===== config.mk =====
export PLATFORM = ihp-sg13g2
export DESIGN_NAME = rhd_cmd_sequencer
export DESIGN_NICKNAME = d
export VERILOG_FILES = /design/src/rtl/rhd_seq_pkg.sv /design/src/rtl/rhd_tag_pipe.sv /design/src/rtl/rhd_cmd_sequencer.sv
export SDC_FILE = /design/constraint.sdc
export NUM_CORES = 1
export LEC_CHECK = 0
export BUFFER_PORTS_ARGS = -buffer_cell sg13g2_buf_2
export CAP_MARGIN = 5
export CORE_UTILIZATION = 54
export CTS_CLUSTER_SIZE = 6
export DETAILED_ROUTE_END_ITERATION = 10
export PLACE_DENSITY = 0.95
export RECOVER_POWER = 25
export SLEW_MARGIN = 30
export SYNTH_ARGS = -nofsm -noshare
export SYNTH_HDL_FRONTEND = slang
export SYNTH_SLANG_ARGS = --single-unit

===== constraint.sdc =====
create_clock -name clk -period 1.9 [get_ports clk]
set_clock_uncertainty 0.1 [all_clocks]
set_input_delay 0.38 -clock clk [delete_from_list [all_inputs] [get_ports clk]]
set_output_delay 0.38 -clock clk [all_outputs]
set_load 0.03 [all_outputs]

===== src/rtl/rhd_seq_pkg.sv =====
// Shared constants, command encoding and FSM state type for the RHD command sequencer.
// Build option RHD_AUX_CMD_EN is handled in rhd_cmd_sequencer; nothing here depends on it.
package rhd_seq_pkg;

  localparam int CMD_CH_W = 6;

  localparam logic [1:0]          CMD_CONVERT = 2'b00;
  localparam logic [CMD_CH_W-1:0] CMD_AUX_TAG = 6'h3F;

  typedef enum logic [1:0] {
    ST_IDLE,
    ST_ISSUE,
    ST_WAIT_HI,
    ST_WAIT_LO
  } seq_state_e;

  function automatic logic [31:0] convert_cmd(input logic [CMD_CH_W-1:0] ch);
    return {CMD_CONVERT, ch, 24'h000000};
  endfunction

endpackage


===== src/rtl/rhd_tag_pipe.sv =====
// Channel-tag delay line: one entry pushed per issued frame; the tail is the tag of the
// frame whose result the chip returns in the frame now being issued.
module rhd_tag_pipe #(
  parameter int DEPTH = 2,
  parameter int W     = 6
) (
  input  logic         clk,
  input  logic         rst,
  input  logic         clear_i,
  input  logic         push_i,
  input  logic [W-1:0] tag_i,
  output logic [W-1:0] tail_o
);

  logic [W-1:0] stage_q [DEPTH];

  // NOTE: this is a handful of flops rather than a RAM, so resetting every entry is cheap and
  // keeps the tail deterministic; a real memory array would be left unreset instead.
  always_ff @(posedge clk) begin
    if (rst || clear_i) begin
      for (int i = 0; i < DEPTH; i++) stage_q[i] <= '0;
    end else if (push_i) begin
      stage_q[0] <= tag_i;
      for (int i = 1; i < DEPTH; i++) stage_q[i] <= stage_q[i-1];
    end
  end

  assign tail_o = stage_q[DEPTH-1];

endmodule


===== src/rtl/rhd_cmd_sequencer.sv =====
// Sweeps CONVERT commands over NUM_CH channels through rhd_spi_master and streams re-tagged
// results downstream. Define RHD_AUX_CMD_EN to add one auxiliary command frame per sweep.
module rhd_cmd_sequencer
  import rhd_seq_pkg::*;
#(
  parameter int NUM_CH   = 32,
  parameter int CH_W     = 6,
  parameter int PIPE_LAT = 2
) (
  input  logic            clk,
  input  logic            rst,
  input  logic            enable,
  output logic            spi_start,
  output logic [31:0]     spi_cmd,
  input  logic            spi_done,
  input  logic [31:0]     spi_result,
  output logic            m_valid,
  input  logic            m_ready,
  output logic [31:0]     m_data,
  output logic [CH_W-1:0] m_channel,
  output logic            m_sof,
  output logic            overrun,
  input  logic            overrun_clr
`ifdef RHD_AUX_CMD_EN
  ,
  input  logic [31:0]     aux_cmd,
  input  logic            aux_valid,
  output logic            aux_ack
`endif
);

  localparam int                 PRIME_W    = $clog2(PIPE_LAT + 1);
  localparam logic [PRIME_W-1:0] PRIME_INIT = PRIME_W'(PIPE_LAT);
  localparam logic [CH_W-1:0]    LAST_IDX   = CH_W'(NUM_CH - 1);

  seq_state_e         state_q, state_d;
  logic [CH_W-1:0]    idx_q, idx_d;
  logic [PRIME_W-1:0] prime_q, prime_d;
  logic               aux_frame_q, aux_frame_d;
  logic [31:0]        spi_cmd_q, spi_cmd_d;
  logic [CH_W-1:0]    res_tag_q, res_tag_d;
  logic               m_valid_q, m_valid_d;
  logic [31:0]        m_data_q, m_data_d;
  logic [CH_W-1:0]    m_channel_q, m_channel_d;
  logic               m_sof_q, m_sof_d;
  logic               overrun_q, overrun_d;

  logic               pipe_push, pipe_clear, capture, overrun_set;
  logic [CH_W-1:0]    issue_tag, pipe_tail;
  logic               aux_req;
  logic [31:0]        aux_cmd_w;

`ifdef RHD_AUX_CMD_EN
  assign aux_req   = aux_valid;
  assign aux_cmd_w = aux_cmd;
  assign aux_ack   = (state_q == ST_ISSUE) && aux_frame_q;
`else
  assign aux_req   = 1'b0;
  assign aux_cmd_w = '0;
`endif

  assign issue_tag = aux_frame_q ? CH_W'(CMD_AUX_TAG) : idx_q;

  rhd_tag_pipe #(
    .DEPTH (PIPE_LAT),
    .W     (CH_W)
  ) u_tag_pipe (
    .clk     (clk),
    .rst     (rst),
    .clear_i (pipe_clear),
    .push_i  (pipe_push),
    .tag_i   (issue_tag),
    .tail_o  (pipe_tail)
  );

  // NOTE: every variable is given its hold value before the case statement, so no path through
  // this block leaves one unassigned and no latch can be inferred.
  always_comb begin
    state_d     = state_q;
    idx_d       = idx_q;
    prime_d     = prime_q;
    aux_frame_d = aux_frame_q;
    spi_cmd_d   = spi_cmd_q;
    res_tag_d   = res_tag_q;
    m_valid_d   = m_valid_q;
    m_data_d    = m_data_q;
    m_channel_d = m_channel_q;
    m_sof_d     = m_sof_q;
    overrun_d   = overrun_q;
    pipe_push   = 1'b0;
    pipe_clear  = 1'b0;
    capture     = 1'b0;
    overrun_set = 1'b0;

    unique case (state_q)
      ST_IDLE: begin
        if (enable) state_d = ST_ISSUE;
      end
      ST_ISSUE: begin
        // The tail is read before this push lands: it names the frame answered in this frame.
        pipe_push = 1'b1;
        res_tag_d = pipe_tail;
        state_d   = ST_WAIT_HI;
      end
      ST_WAIT_HI: begin
        if (spi_done) begin
          capture = 1'b1;
          state_d = ST_WAIT_LO;
        end
      end
      ST_WAIT_LO: begin
        if (!spi_done) begin
          if (aux_frame_q) begin
            aux_frame_d = 1'b0;
          end else if (idx_q == LAST_IDX) begin
            idx_d       = '0;
            aux_frame_d = aux_req;
          end else begin
            idx_d = idx_q + CH_W'(1);
          end
          if (enable) begin
            state_d = ST_ISSUE;
          end else begin
            state_d     = ST_IDLE;
            idx_d       = '0;
            aux_frame_d = 1'b0;
            prime_d     = PRIME_INIT;
            pipe_clear  = 1'b1;
          end
        end
      end
      default: state_d = ST_IDLE;
    endcase

    // The command is loaded on entry so it is already valid during the start pulse.
    if (state_d == ST_ISSUE && state_q != ST_ISSUE) begin
      spi_cmd_d = aux_frame_d ? aux_cmd_w : convert_cmd(idx_d);
    end

    if (m_valid_q && m_ready) m_valid_d = 1'b0;

    if (capture) begin
      if (prime_q != '0) begin
        prime_d = prime_q - PRIME_W'(1);
      end else if (m_valid_q && !m_ready) begin
        overrun_set = 1'b1;
      end else begin
        m_valid_d   = 1'b1;
        m_data_d    = spi_result;
        m_channel_d = res_tag_q;
        m_sof_d     = (res_tag_q == '0);
      end
    end

    if (overrun_clr) overrun_d = 1'b0;
    if (overrun_set) overrun_d = 1'b1;
  end

  // NOTE: state registers use non-blocking assignments so every flop samples the values from
  // before this edge, regardless of the order the simulator evaluates processes.
  always_ff @(posedge clk) begin
    if (rst) begin
      state_q     <= ST_IDLE;
      idx_q       <= '0;
      prime_q     <= PRIME_INIT;
      aux_frame_q <= 1'b0;
      spi_cmd_q   <= '0;
      res_tag_q   <= '0;
      m_valid_q   <= 1'b0;
      m_data_q    <= '0;
      m_channel_q <= '0;
      m_sof_q     <= 1'b0;
      overrun_q   <= 1'b0;
    end else begin
      state_q     <= state_d;
      idx_q       <= idx_d;
      prime_q     <= prime_d;
      aux_frame_q <= aux_frame_d;
      spi_cmd_q   <= spi_cmd_d;
      res_tag_q   <= res_tag_d;
      m_valid_q   <= m_valid_d;
      m_data_q    <= m_data_d;
      m_channel_q <= m_channel_d;
      m_sof_q     <= m_sof_d;
      overrun_q   <= overrun_d;
    end
  end

  assign spi_start = (state_q == ST_ISSUE);
  assign spi_cmd   = spi_cmd_q;
  assign m_valid   = m_valid_q;
  assign m_data    = m_data_q;
  assign m_channel = m_channel_q;
  assign m_sof     = m_sof_q;
  assign overrun   = overrun_q;

endmodule

===== ihp-sg13g2_excerpts/config.mk =====
# Some lines of ihp-sg13g2/config.mk
# The design's config.mk overrides what is set with ?=.
export DONT_USE_CELLS += \
sg13g2_lgcp_1 \
sg13g2_sighold \
sg13g2_slgcp_1 \
sg13g2_dfrbp_2
export IO_PLACER_V ?= Metal2
export IO_PLACER_H ?= Metal3
export CORE_MARGIN ?= 17.5
export PLACE_DENSITY ?= 0.65
export MIN_ROUTING_LAYER    ?= Metal2
export MAX_ROUTING_LAYER    ?= Metal5

===== ihp-sg13g2_excerpts/tech.lef =====
# Some lines of ihp-sg13g2/lef/sg13g2_tech.lef
LAYER Metal2
  TYPE ROUTING ;
  DIRECTION VERTICAL ;
  PITCH 0.48 ;
  WIDTH 0.20 ;
END Metal2
LAYER Metal3
  TYPE ROUTING ;
  DIRECTION HORIZONTAL ;
  PITCH 0.42 ;
  WIDTH 0.20 ;
END Metal3
LAYER Metal4
  TYPE ROUTING ;
  DIRECTION VERTICAL ;
  PITCH 0.48 ;
  WIDTH 0.20 ;
END Metal4
LAYER Metal5
  TYPE ROUTING ;
  DIRECTION HORIZONTAL ;
  PITCH 0.42 ;
  WIDTH 0.20 ;
END Metal5
# Some lines of ihp-sg13g2/lef/sg13g2_stdcell.lef
SITE CoreSite
  CLASS CORE ;
  SIZE 0.48 BY 3.78 ;
END CoreSite

===== ihp-sg13g2_excerpts/setRC.tcl =====
# Some lines of ihp-sg13g2/setRC.tcl
# Resistance in kohm and capacitance in pF, per um of wire. Final timing uses extracted values instead.
set_layer_rc -layer Metal2 -resistance 2.53519E-03 -capacitance 1.69121E-04
set_layer_rc -layer Metal3 -resistance 1.54329E-03 -capacitance 1.82832E-04
set_layer_rc -layer Metal4 -resistance 6.31424E-04 -capacitance 1.66454E-04
set_layer_rc -layer Metal5 -resistance 6.84051E-04 -capacitance 8.57431E-05
set_wire_rc -signal -resistance 2.07259E-03 -capacitance 1.73072E-04
set_wire_rc -clock -resistance 2.48603E-03 -capacitance 1.44812E-04

===== ihp-sg13g2_excerpts/cells.lib =====
/* Parts of the Liberty data used for synthesis and timing (excerpt, values as in the source). It
   holds, for a selection of cell families, the type with the most instances after synthesis of the
   first run. It also covers part of the worst setup path after synthesis of the first run. Delay
   tables are given for some arcs of that path, cut to the rows and columns near its slews and
   loads. Other cells, attributes and tables are omitted. */
/* ihp-sg13g2/lib/sg13g2_stdcell_typ_1p20V_25C.lib */
library (sg13g2_stdcell_typ_1p20V_25C) {
  delay_model : table_lookup;
  capacitive_load_unit (1,pf);
  leakage_power_unit : "1pW";
  time_unit : "1ns";
  voltage_unit : "1V";
  nom_temperature : 25;
  nom_voltage : 1.2;
  operating_conditions (sg13g2_stdcell_typ_1p20V_25C) {
    process : 1;
    temperature : 25;
    voltage : 1.2;
  }
  lu_table_template (TIMING_DELAY_7x7ds1) {
    variable_1 : input_net_transition;
    variable_2 : total_output_net_capacitance;
  }
  cell (sg13g2_a21oi_1) {
    area : 9.072;
    cell_leakage_power : 114.477;
    pin (Y) {
      direction : "output";
      function : "!((A1*A2)+B1)";
      max_capacitance : 0.3;
      timing () {
        related_pin : "A2";
        timing_sense : negative_unate;
        timing_type : combinational;
        cell_fall (TIMING_DELAY_7x7ds1) {
          index_1 ("0.0186, 0.0966");
          index_2 ("0.001, 0.0234, 0.039");
          values ( \
            "0.0437264, 0.138243, 0.202253", \
            "0.0725252, 0.175583, 0.240124" \
          );
        }
      }
    }
    pin (A1) {
      direction : "input";
      capacitance : 0.00301392;
      rise_capacitance : 0.00298592;
      fall_capacitance : 0.00304192;
    }
    pin (A2) {
      direction : "input";
      capacitance : 0.00304949;
      rise_capacitance : 0.00309582;
      fall_capacitance : 0.00300316;
    }
    pin (B1) {
      direction : "input";
      capacitance : 0.00287829;
      rise_capacitance : 0.0029488;
      fall_capacitance : 0.00280779;
    }
  }
  cell (sg13g2_buf_1) {
    area : 7.2576;
    cell_leakage_power : 110.317;
    pin (X) {
      direction : "output";
      function : "A";
      max_capacitance : 0.3;
      timing () {
        related_pin : "A";
        timing_sense : positive_unate;
        timing_type : combinational;
        cell_fall (TIMING_DELAY_7x7ds1) {
          index_1 ("0.0186, 0.0966, 0.174");
          index_2 ("0.001, 0.0234, 0.039");
          values ( \
            "0.0526983, 0.107891, 0.142774", \
            "0.0854813, 0.142136, 0.177085", \
            "0.105421, 0.163464, 0.198522" \
          );
        }
      }
    }
    pin (A) {
      direction : "input";
      capacitance : 0.00226339;
      rise_capacitance : 0.00229273;
      fall_capacitance : 0.00223405;
    }
  }
  cell (sg13g2_buf_4) {
    area : 14.5152;
    pin (X) {
      direction : "output";
      function : "A";
      max_capacitance : 1.2;
      timing () {
        related_pin : "A";
        timing_sense : positive_unate;
        timing_type : combinational;
        cell_fall (TIMING_DELAY_7x7ds1) {
          index_1 ("0.0186, 0.0966");
          index_2 ("0.001, 0.0936");
          values ( \
            "0.0624446, 0.126646", \
            "0.0998451, 0.165055" \
          );
        }
      }
    }
    pin (A) {
      direction : "input";
      capacitance : 0.00370215;
      rise_capacitance : 0.0038592;
      fall_capacitance : 0.00354511;
    }
  }
  cell (sg13g2_dfrbpq_1) {
    area : 48.9888;
    cell_leakage_power : 510.516;
    pin (Q) {
      direction : "output";
      function : "IQ";
      max_capacitance : 0.3;
    }
    pin (CLK) {
      direction : "input";
      capacitance : 0.00276968;
      rise_capacitance : 0.00296935;
      fall_capacitance : 0.00253673;
    }
    pin (D) {
      direction : "input";
      capacitance : 0.00141962;
      rise_capacitance : 0.00140953;
      fall_capacitance : 0.00142972;
    }
    pin (RESET_B) {
      direction : "input";
      capacitance : 0.00508666;
      rise_capacitance : 0.00509659;
      fall_capacitance : 0.00507838;
    }
    ff (IQ,IQN) {
      clear : "RESET_B'";
      clocked_on : "CLK";
      next_state : "D";
    }
  }
  cell (sg13g2_nand2_1) {
    area : 7.2576;
    cell_leakage_power : 81.2456;
    pin (Y) {
      direction : "output";
      function : "!(A*B)";
      max_capacitance : 0.3;
      timing () {
        related_pin : "B";
        timing_sense : negative_unate;
        timing_type : combinational;
        cell_rise (TIMING_DELAY_7x7ds1) {
          index_1 ("0.0186, 0.0966");
          index_2 ("0.001, 0.0234");
          values ( \
            "0.0264791, 0.090237", \
            "0.0522366, 0.133473" \
          );
        }
      }
    }
    pin (A) {
      direction : "input";
      capacitance : 0.00288593;
      rise_capacitance : 0.00292764;
      fall_capacitance : 0.00284422;
    }
    pin (B) {
      direction : "input";
      capacitance : 0.00297812;
      rise_capacitance : 0.00309603;
      fall_capacitance : 0.0028602;
    }
  }
  cell (sg13g2_nand3b_1) {
    area : 12.7008;
    pin (Y) {
      direction : "output";
      function : "!(!A_N*B*C)";
      max_capacitance : 0.3;
      timing () {
        related_pin : "C";
        timing_sense : negative_unate;
        timing_type : combinational;
        cell_fall (TIMING_DELAY_7x7ds1) {
          index_1 ("0.0186, 0.0966");
          index_2 ("0.001, 0.0234");
          values ( \
            "0.0602347, 0.196311", \
            "0.0852217, 0.226951" \
          );
        }
      }
    }
    pin (A_N) {
      direction : "input";
      capacitance : 0.00222256;
      rise_capacitance : 0.00225252;
      fall_capacitance : 0.00219259;
    }
    pin (B) {
      direction : "input";
      capacitance : 0.00297309;
      rise_capacitance : 0.00307879;
      fall_capacitance : 0.00286738;
    }
    pin (C) {
      direction : "input";
      capacitance : 0.00298984;
      rise_capacitance : 0.00311115;
      fall_capacitance : 0.00286853;
    }
  }
  cell (sg13g2_or4_1) {
    area : 14.5152;
    pin (X) {
      direction : "output";
      function : "(A+B+C+D)";
      max_capacitance : 0.3;
      timing () {
        related_pin : "C";
        timing_sense : positive_unate;
        timing_type : combinational;
        cell_fall (TIMING_DELAY_7x7ds1) {
          index_1 ("0.0966, 0.174, 0.3294");
          index_2 ("0.001, 0.0234");
          values ( \
            "0.191865, 0.279143", \
            "0.213231, 0.301363", \
            "0.247228, 0.338341" \
          );
        }
      }
    }
    pin (A) {
      direction : "input";
      capacitance : 0.00258785;
      rise_capacitance : 0.00260102;
      fall_capacitance : 0.00257468;
    }
    pin (B) {
      direction : "input";
      capacitance : 0.00249715;
      rise_capacitance : 0.00253225;
      fall_capacitance : 0.00246206;
    }
    pin (C) {
      direction : "input";
      capacitance : 0.00246439;
      rise_capacitance : 0.00251537;
      fall_capacitance : 0.00241342;
    }
    pin (D) {
      direction : "input";
      capacitance : 0.00238229;
      rise_capacitance : 0.00248657;
      fall_capacitance : 0.00227801;
    }
  }
}

# After elaboration in Yosys (flattened, before gate mapping)
# Memories as Yosys holds them, arrays and structs flattened. A register that Yosys moved wholly into a read port is not among the register bits.
# Index checks and enable logic that the tools add are counted.
[totals] reg_bits=84 mem_count=1 mem_bits_rw=12 inputBits=38 out_inout_bits=74 elab_cells=74
[op_classes] n_bitwise=4 eq_ne=6 n_reduce_logical=10 addsub=2 muxes=41
[mem_list] name="u_tag_pipe.stage_q" words=2 width=6 rd=2 rd_clocked_by_memory_dff=1 wr=2 line_no="rhd_tag_pipe.sv:15" rtl="logic [W-1:0] stage_q [DEPTH];"
[ops] op="2-to-1 mux 6 bit" count=8
[ops] op="2-to-1 mux 30 bit" count=1
[ops] op="2-to-1 mux 1 bit" count=23
[ops] op="2-to-1 mux 2 bit" count=8
[ops] op="case mux 2 bit (4 select lines)" count=1
[ops] op="adder 6 x 1 -> 6 bit (second input constant)" count=1
[ops] op="== test 6 x 5 -> 1 bit (second input constant)" count=1
[ops] op="zero test 6 bit" count=1
[ops] op="== test 2 x 1 -> 1 bit (second input constant)" count=2
[ops] op="== test 2 bit (second input constant)" count=2
[ops] op="nonzero test 2 bit" count=2
[ops] op="logical AND 1 bit" count=3
[ops] op="AND reduction 3 bit" count=1
[ops] op="zero test 2 bit" count=1
[ops] op="inequality test 2 x 1 -> 1 bit (second input constant)" count=1
[ops] op="NOT 1 bit" count=2
[ops] op="bitwise OR 1 bit" count=2
[ops] op="subtractor 2 x 1 -> 2 bit (second input constant)" count=1
[ops] op="zero test 1 bit" count=1
[ops] op="logical OR 1 bit" count=1

# Logic depth before layout (Yosys ltp)
# Gate-level depths: netlist of the first run.
[logic_depth] word_depth=7 ltp_mapped=7

# Cells and area by module
# From an unflattened synthesis of the first run, not the netlist that was laid out.
[hier_totals] hier_cells=384 hier_area_um2=6368.5
[modules_own_cells] mod="rhd_cmd_sequencer" seq_area_each_um2=3135.3 cells_each=325 area_per_inst_um2=5319.8 n_inst=1
[modules_own_cells] mod="rhd_tag_pipe" seq_area_each_um2=587.9 cells_each=59 area_per_inst_um2=1048.7 n_inst=1

# Worst setup path before layout of the first run
# No wires, ideal clock.
[synth_timing] kind="input port to flip-flop" from="input port spi_done" to="register m_channel_q[5], in the netlist m_channel[5]" stages=7 arrival_ns=1.096 setup_slack_ns=0.578 t_required_ns=1.674 path_cell_list="nand3b_1 > or4_1 > buf_1 > buf_4 > buf_4 > nand2_1 > a21oi_1"
[synth_between] elab_chain_len=3
[synth_lines] element="start: declaration" line_no="rhd_cmd_sequencer.sv:15" rtl="input logic spi_done,"
[synth_lines] element="2-to-1 mux 1 bit" line_no="rhd_cmd_sequencer.sv:106" rtl="if (spi_done) begin"
[synth_lines] element="2-to-1 mux 1 bit" line_no="rhd_cmd_sequencer.sv:95" rtl="unique case (state_q)"
[synth_lines] element="AND reduction 3 bit (no line)"
[synth_lines] element="end signal: assignment" line_no="rhd_cmd_sequencer.sv:183" rtl="m_channel_q <= m_channel_d;"
[synth_lines] element="end: declaration" line_no="rhd_cmd_sequencer.sv:44" rtl="logic [CH_W-1:0] m_channel_q, m_channel_d;"
# Every way passes these cells.
# A chain may end at the register's enable or synchronous reset.

# Final worst setup path of the first run
[layout_timing] from="register state_q[1]" to="output port spi_start"
[layout_between] elab_chain_len=1
[layout_lines] element="start: declaration" line_no="rhd_cmd_sequencer.sv:36" rtl="seq_state_e state_q, state_d;"
[layout_lines] element="start signal: assignment" line_no="rhd_cmd_sequencer.sv:175" rtl="state_q <= state_d;"
[layout_lines] element="== test 2 x 1 -> 1 bit" line_no="rhd_cmd_sequencer.sv:189" rtl="assign spi_start = (state_q == ST_ISSUE);"
[layout_lines] element="end: declaration" line_no="rhd_cmd_sequencer.sv:13" rtl="output logic spi_start,"
# Every way passes these cells.

# Cells and area after synthesis of the first run, for the excerpt's cell types
[synth_cell_usage] cell_type="nand2_1" count=104 total_area_um2=754.8
[synth_cell_usage] cell_type="dfrbpq_1" count=76 total_area_um2=3723.1
[synth_cell_usage] cell_type="a21oi_1" count=52 total_area_um2=471.7
[synth_cell_usage] cell_type="buf_1" count=44 total_area_um2=319.3
[synth_cell_usage] cell_type="nand3b_1" count=3 total_area_um2=38.1
[synth_cell_usage] cell_type="buf_4" count=2 total_area_um2=29.0
[synth_cell_usage] cell_type="or4_1" count=1 total_area_um2=14.5
[synth_cell_usage] cell_type="types not in the excerpt (18)" count=84 total_area_um2=769.3
[synth_cell_usage] cell_type="all cells" count=366 total_area_um2=6119.9

# Slew, load and delay along the worst setup path after synthesis of the first run
# No wires, ideal clock.
[synth_path_start] kind="input port to flip-flop" input_arrival_ns=0.3800
[synth_path_arcs] cell_type="nand3b_1" pins="C -> Y" edges="rise -> fall" input_slew_ns=0.0000 fanout=5 load_cap_pF=0.0166 arc_delay_ns=0.1479 out_arrival_ns=0.5279
[synth_path_arcs] cell_type="or4_1" pins="C -> X" edges="fall -> fall" input_slew_ns=0.1624 fanout=1 load_cap_pF=0.0022 arc_delay_ns=0.2149 out_arrival_ns=0.7427
[synth_path_arcs] cell_type="buf_1" pins="A -> X" edges="fall -> fall" input_slew_ns=0.0410 fanout=3 load_cap_pF=0.0080 arc_delay_ns=0.0795 out_arrival_ns=0.8223
[synth_path_arcs] cell_type="buf_4" pins="A -> X" edges="fall -> fall" input_slew_ns=0.0354 fanout=10 load_cap_pF=0.0293 arc_delay_ns=0.0902 out_arrival_ns=0.9124
[synth_path_arcs] cell_type="buf_4" pins="A -> X" edges="fall -> fall" input_slew_ns=0.0374 fanout=10 load_cap_pF=0.0286 arc_delay_ns=0.0907 out_arrival_ns=1.0031
[synth_path_arcs] cell_type="nand2_1" pins="B -> Y" edges="fall -> rise" input_slew_ns=0.0370 fanout=1 load_cap_pF=0.0031 arc_delay_ns=0.0389 out_arrival_ns=1.0420
[synth_path_arcs] cell_type="a21oi_1" pins="A2 -> Y" edges="rise -> fall" input_slew_ns=0.0409 fanout=1 load_cap_pF=0.0014 arc_delay_ns=0.0538 out_arrival_ns=1.0959
[synth_capture] arrival_ns=1.0959 t_required_ns=1.6740 setup_slack_ns=0.5781

==> results of run 1 <==
==> placed cells by master, fill, tap and decap left out <==
master    Yosys  final
nor3_1       17     17
buf_1        44     54
a21oi_1      52     52
buf_2         1     62
tielo         1     26
buf_4         2      1
or4_1         1      1
nand2_1     104    104
or2_1         1      1
nand2b_1      2      2
nand3b_1      3      3
xnor2_1       5      5
buf_8         1     16
a21o_1        2      2
tiehi         1     76
nor2b_1       2      2
nor2_1       21     21
nor4_2        1      1
dfrbpq_1     76     76
and3_1        2      2
a22oi_1       1      1
inv_1         7     11
nor4_1        2      2
o21ai_1       9      9
nand3_1       8      8
==> logic make-up (layout without fill, tap and decap cells) <==
group	Yosys count	in the layout
compound gates	64	64
other cells	2	102
xor+xnor	5	5
flops	76	76
simple gates	164	164
buf+inv	55	144
==> synth_stat cells (all sizes together) <==
cell type | n | share of area [%]
nand3 | 8 | 1.2
nor2b | 2 | 0.30
or4 | 1 | 0.24
nor3 | 17 | 2.5
nand3b | 3 | 0.62
o21ai | 9 | 1.3
a22oi | 1 | 0.18
dfrbpq | 76 | 61
buf | 48 | 6.2
xnor2 | 5 | 1.2
a21oi | 52 | 7.7
nor4 | 3 | 0.71
nand2b | 2 | 0.30
tielo | 1 | 0.12
inv | 7 | 0.62
a21o | 2 | 0.42
tiehi | 1 | 0.12
nor2 | 21 | 2.5
nand2 | 104 | 12
and3 | 2 | 0.42
or2 | 1 | 0.15
==> layer usage <==
metal / wire, um / track usage (%) / part of all wire (%)
Metal2: 7166 / 23.01 / 58
Metal3: 4946 / 11.87 / 40
Metal4: 298 / 0.1860 / 2.4
Metal5: 4 / 0 / 0.032
==> stage by stage <==
| stage | hold slack (ns) | total power [mW] | utilization, % | cell area (um2) | instances |
|---|---|---|---|---|---|
| after floorplan | 0.1703 | 2.337 | - | 6846 | 466 |
| after global placement | 0.1786 | 2.373 | 68.86 | 7455 | 533 |
| after detailed placement | 0.1840 | 2.377 | 68.93 | 7463 | 534 |
| after CTS | 0.09448 | 3.425 | 72.75 | 7876 | 555 |
| after global routing | 0.08990 | 3.521 | 72.35 | 7833 | 555 |
| final | 0.09833 | 3.416 | 72.35 | 7833 | 555 |
==> layout make-up <==
class,count,area share (%)
Sequential cell,76,47.53
Clock inverter,4,0.2780
Tie cell,102,9.451
Clock buffer,17,5.003
Inverter,7,0.4864
Timing Repair Buffer,116,12.18
Multi-Input combinational cell,233,25.06
==> sequential cells by signal, indices dropped and copies added (netlist names) <==
register and count:
spi_cmd 6, prime_q 2, state_q 2, m_data 32, u_tag_pipe.stage_q 12, m_sof 1
overrun 1, aux_frame_q 1, idx_q 6, m_valid 1, m_channel 6, res_tag_q 6
==> power by group through the flow <==
stage               combinational (mW)  sequential, mW  clock [mW]
CTS                              0.152            2.20        1.07
finish                           0.159            2.20        1.05
floorplan                        0.112            2.23           0
global route                     0.177            2.20        1.14
global placement                 0.149            2.22           0
detailed placement               0.151            2.23           0
==> path summary, 6_finish.rpt <==
| check | startpoint | to | slack [ns] | cells past startpoint |
|---|---|---|---|---|
| max | state_q[1]$_SDFF_PP0_ | spi_start | 0.38 | 3 |
| min | rst | state_q[0]$_SDFF_PP0_ | 0.1 | 2 |
| max reg2reg | state_q[1]$_SDFF_PP0_ | m_data[16]$_SDFFE_PP0P_ | 0.40 | 8 |
| min reg2reg | spi_cmd[27]$_SDFFE_PP0P_ | spi_cmd[27]$_SDFFE_PP0P_ | 0.20 | 2 |
==> worst max-delay path: cells and delay by family, from the launching register on <==
family                 cells  cell delay [ns]
buffers and inverters      2             0.30
flip-flops                 1             0.21
AND/OR/NAND/NOR            1             0.21
==> flow_summary.json, run 1 <==
{
  "post-route-period-util_pct": 80.24,
  "synth_mux_area_share_pct": 0,
  "dp_hpwl_mm": 9.951,
  "gp_congestion": 0.4762,
  "syn_area_per_cell_um2": 16.72,
  "fin_tns_setup_ns": 0,
  "clk_pin_slew_worst_paths_ns": 0.03,
  "numClockSinks": 76,
  "syn_inst": 366,
  "cts_max_path_buffers": 2,
  "clock_latency_ns": 0.33,
  "grt_use_total_pct": 8.431,
  "ys_ff_latch": 76,
  "dieArea_um2": 20010,
  "ctsResizeCount": 0,
  "hold_class": "input port to flip-flop",
  "p_per_area_nw_per_um2": 436.1,
  "grt_max_degree": 17,
  "io_buffer_count": 85,
  "ir_drop_mv": 4.237,
  "wl_mm": 12.42,
  "p_leak_nw": 229.8,
  "max_cap_violations": 0,
  "fmax_mhz": 655.9,
  "htree_levels": 4,
  "path_class": "flip-flop to output pin",
  "max-slew-margin-rel_pct": 89.32,
  "synth_cell_types": 25,
  "tightest_slew_ns": 0.2679,
  "vias": 2857,
  "grt_antenna_before_repair": 0,
  "die_width_um": 141.5,
  "ys_seq_area_share_pct": 60.84,
  "setup_viol": 0,
  "tritoncts": "done",
  "first_pass_iters": 4,
  "cp.required_ns": 1.42,
  "core_area_um2": 10830,
  "cts-hold-fix-buffers": 0,
  "ios": 112,
  "taps": 0,
  "slowest_delay_ns": 0.21,
  "period_minus_slack_ns": 1.525,
  "critPathLaunchType": "flip-flop",
  "drt-initial-drc-count": 203,
  "grt_pass1_vias": 2829,
  "overflow": 0,
  "viasPerCell": 5.148,
  "fillers": 481,
  "grt_pass1_wl_mm": 18.73,
  "synth_comb_area_leader": "simple AND/OR/NAND/NOR gates",
  "wl_per_cell_um": 22.37,
  "syn_area_um2": 6120,
  "comb_power_share_pct": 4.7,
  "root_buffer": "buf_4",
  "rsz0062_at_grt": "false",
  "critPathMaxFanout": 7,
  "violations": "fanout limit",
  "diodes": 0,
  "power_frac_seq_pct": 64.5,
  "arrival_ns": 1.04,
  "crit_path_end_kind": "output pin",
  "power_switching_uw": 538.2,
  "clkPwrFrac_pct": 30.8,
  "fin_ws_ns": 0.3754,
  "switching_share_pct": 15.76,
  "dp_slack_ns": 0.2295,
  "numCtsBuffers": 17,
  "start_util_pct": 56.53,
  "ys_warn_count": 1,
  "drv_fanout": 1,
  "drv_slew": 0,
  "postRouteAntennaNets": 0,
  "internal-power_mw": 2.878,
  "area_delta_synth_final_pct": 27.99,
  "seq_area_um2": 3723,
  "synth-compound-area-share_pct": 9.635,
  "die_y_um": 141.5,
  "synth_xor_area_share_pct": 1.186,
  "crit_chain": "nand2b_1 > inv_1 > buf_2",
  "fin_nets": 591,
  "multiInputGateArea_um2": 1963,
  "finalHoldViolations": 0,
  "drc_errors": 0,
  "status": "finished with violations",
  "yosys.area_share.simple_pct": 21.26,
  "final_layout_size_suffix_gt1_share_pct": 14.41,
  "cts_setup_buffers": 0,
  "crit_slowest_cell": "dfrbpq_1",
  "num_rows": 27
}
No activity file was read; power rests on OpenSTA's default activity.
==> run 2, diff against run 1 <==
CORE_UTILIZATION = 47   (was 54)
PLACE_DENSITY = 0.9   (was 0.95)
clock period = 1.2 ns   (was 1.9 ns; I/O delays follow)
==> run 2 against run 1 <==
The run ends with fanout limit, setup timing unresolved. Non-clock buffer count up 62. Combinational power up 150%. Global-route usage up 0.48 points. Via count up 17%. Sequential share of layout area down 7.0 points. Clock-buffer cell count unchanged. Sequential power up 59%. Flip-flop and latch count unchanged. Worst setup slack worse by 0.53 ns. Routed wire length up 33%. Critical path type is now flip-flop to flip-flop. Largest power group unchanged. Highest routed layer is now Metal4.
==> flow_summary.json, run 2 (synthesis gave the netlist of run 1 again) <==
{
  "status": "finished with violations",
  "violations": "fanout limit, setup timing",
  "wl_per_cell_um": 26.84,
  "critPathMaxFanout": 6,
  "cp-endpoint": "m_data[0]$_SDFFE_PP0P_",
  "core_area_um2": 12470,
  "fmax_mhz": 740.2,
  "drc_errors": 0,
  "root_buffer": "buf_4",
  "post-route-util_pct": 73.77,
  "numCtsBuffers": 17,
  "largest_reg_flops": 32,
  "drt-initial-drc-count": 285,
  "internal-power_mw": 4.655,
  "grt_use_total_pct": 8.910,
  "tritoncts": "done",
  "taps": 0,
  "first_pass_iters": 4,
  "grt_pass1_wl_mm": 21.83,
  "r2r-start": "state_q[0]$_SDFF_PP0_",
  "fin_nets": 653,
  "multiInputGateArea_um2": 2224,
  "ir_drop_mv": 11.24,
  "switching_share_pct": 16.57,
  "grt_max_degree": 17,
  "drv_slew": 0,
  "max-slew-margin-rel_pct": 89.89,
  "crit_path_end_kind": "flip-flop",
  "rsz0062_at_grt": "true",
  "critPathLaunchType": "flip-flop",
  "p_leak_nw": 281.5,
  "dieArea_um2": 22230,
  "rr_worst_depth": 7,
  "numClockSinks": 76,
  "gp_congestion": 0.5072,
  "period_minus_slack_ns": 1.351,
  "power_frac_seq_pct": 62.5,
  "area_delta_synth_final_pct": 50.31,
  "io_buffer_count": 85,
  "cts_max_path_buffers": 2,
  "start_util_pct": 49.08,
  "fin_tns_setup_ns": -2.874,
  "dp_hpwl_mm": 9.682,
  "r2r_slack_ns": -0.15,
  "comb_power_share_pct": 7.1,
  "power_switching_uw": 924.8,
  "grt_antenna_before_repair": 0,
  "seq_area_um2": 3727,
  "fillers": 495,
  "reg2reg_to": "m_data[0]$_SDFFE_PP0P_",
  "arrival_ns": 1.45,
  "htree_levels": 4,
  "place_area_um2": 7650,
  "ios": 112,
  "fin_total_pwr_mw": 5.580,
  "final_layout_size_suffix_gt1_share_pct": 30.79,
  "tightest_slew_ns": 0.2536,
  "postRouteAntennaNets": 0,
  "final_cell_area_um2": 9199,
  "fin_ws_ns": -0.1510,
  "cp.required_ns": 1.30,
  "hold_class": "input port to flip-flop",
  "vias": 3332,
  "die_width_um": 149.1,
  "mostFrequentLayoutCells": "93 x buf_2, 76 x tiehi, 75 x nand2_1, 74 x dfrbpq_1, 34 x buf_1",
  "dp_slack_ns": -0.1511,
  "clock_latency_ns": 0.33,
  "clk_pin_slew_worst_paths_ns": 0.03,
  "post-route-period-util_pct": 112.6,
  "num_rows": 29,
  "drv_fanout": 1,
  "p_per_area_nw_per_um2": 606.6,
  "diodes": 0,
  "clkPwrFrac_pct": 30.4,
  "finalHoldViolations": 0,
  "grt_pass1_vias": 3147,
  "overflow": 0,
  "setup_viol": 42,
  "wl_mm": 16.56,
  "die_y_um": 149.1,
  "layout_commonest_cell": "buf_2",
  "max_cap_violations": 0,
  "path_class": "flip-flop to flip-flop",
  "critPathLaunch": "state_q[0]$_SDFF_PP0_",
  "viasPerCell": 5.400
}
-- run 2: cell count changes in the layout (fill, tap and decap cells not counted), sizes merged --
cell,before,now
buf,133,163
dlygate4sd3,0,32
-- run 2: worst min path at each step --
stage / startpoint / to / slack [ns] / cells after the start
global route: m_ready / m_valid$_SDFF_PP0_ / 0.09 / 4
floorplan: idx_q[5]$_SDFF_PP0_ / idx_q[5]$_SDFF_PP0_ / 0.17 / 2
CTS: m_ready / m_valid$_SDFF_PP0_ / 0.05 / 4
global placement: u_tag_pipe.stage_q[0][2]$_SDFFCE_PN0P_ / u_tag_pipe.stage_q[1][2]$_SDFFCE_PN0P_ / 0.18 / 2
finish: m_ready / m_valid$_SDFF_PP0_ / 0.09 / 4
detailed placement: u_tag_pipe.stage_q[0][1]$_SDFFCE_PN0P_ / u_tag_pipe.stage_q[1][1]$_SDFFCE_PN0P_ / 0.18 / 2
-- run 2: per-stage QoR --
stage,instances,hold slack [ns]
after floorplan,466,0.1703
after global placement,547,0.1779
after detailed placement,547,0.1833
after CTS,610,0.05341
after global routing,617,0.08684
final,617,0.08941
-- run 2: critical path, stage by stage, from the launching register on --
cell      delay [ns]
dfrbpq_2        0.19
nand3b_1        0.17
buf_2           0.13
nor4_2          0.19
buf_2           0.17
buf_8           0.10
nand2_1         0.09
a21oi_1         0.09
-- run 2: routing by layer --
layer / track usage, % / wire, um / up-vias
Metal1: - / - / 1629
Metal2: 24.16 / 9215 / 1565
Metal3: 12.27 / 6502 / 138
Metal4: 0.6624 / 842 / 0
Metal5: 0 / 0 / -
-- run 2: area by class of cell --
type,count,share of cell area (%)
sequential,76,40.51
multi-input combinational,233,24.18
timing repair buffer,178,22.29
tie,102,8.047
clock buffer,17,4.260
inverter,7,0.4734
clock inverter,4,0.2367
-- run 2: power groups by stage --
stage | sequential [mW] | clock [mW] | combinational (mW)
after detailed placement | 3.52 | 0 | 0.254
after global routing | 3.49 | 1.82 | 0.430
after CTS | 3.49 | 1.69 | 0.340
final | 3.49 | 1.69 | 0.397
after floorplan | 3.52 | 0 | 0.177
after global placement | 3.52 | 0 | 0.248
-- run 2: repair_timing --
action | 4_1_cts | 5_1_grt
hold buffers | 32 | 0
setup buffers | 10 | 12
setup endpoints to repair | 26 | 63
resized for setup | 15 | 77
hold endpoints to repair | 32 | 0
pin swaps | 3 | 31
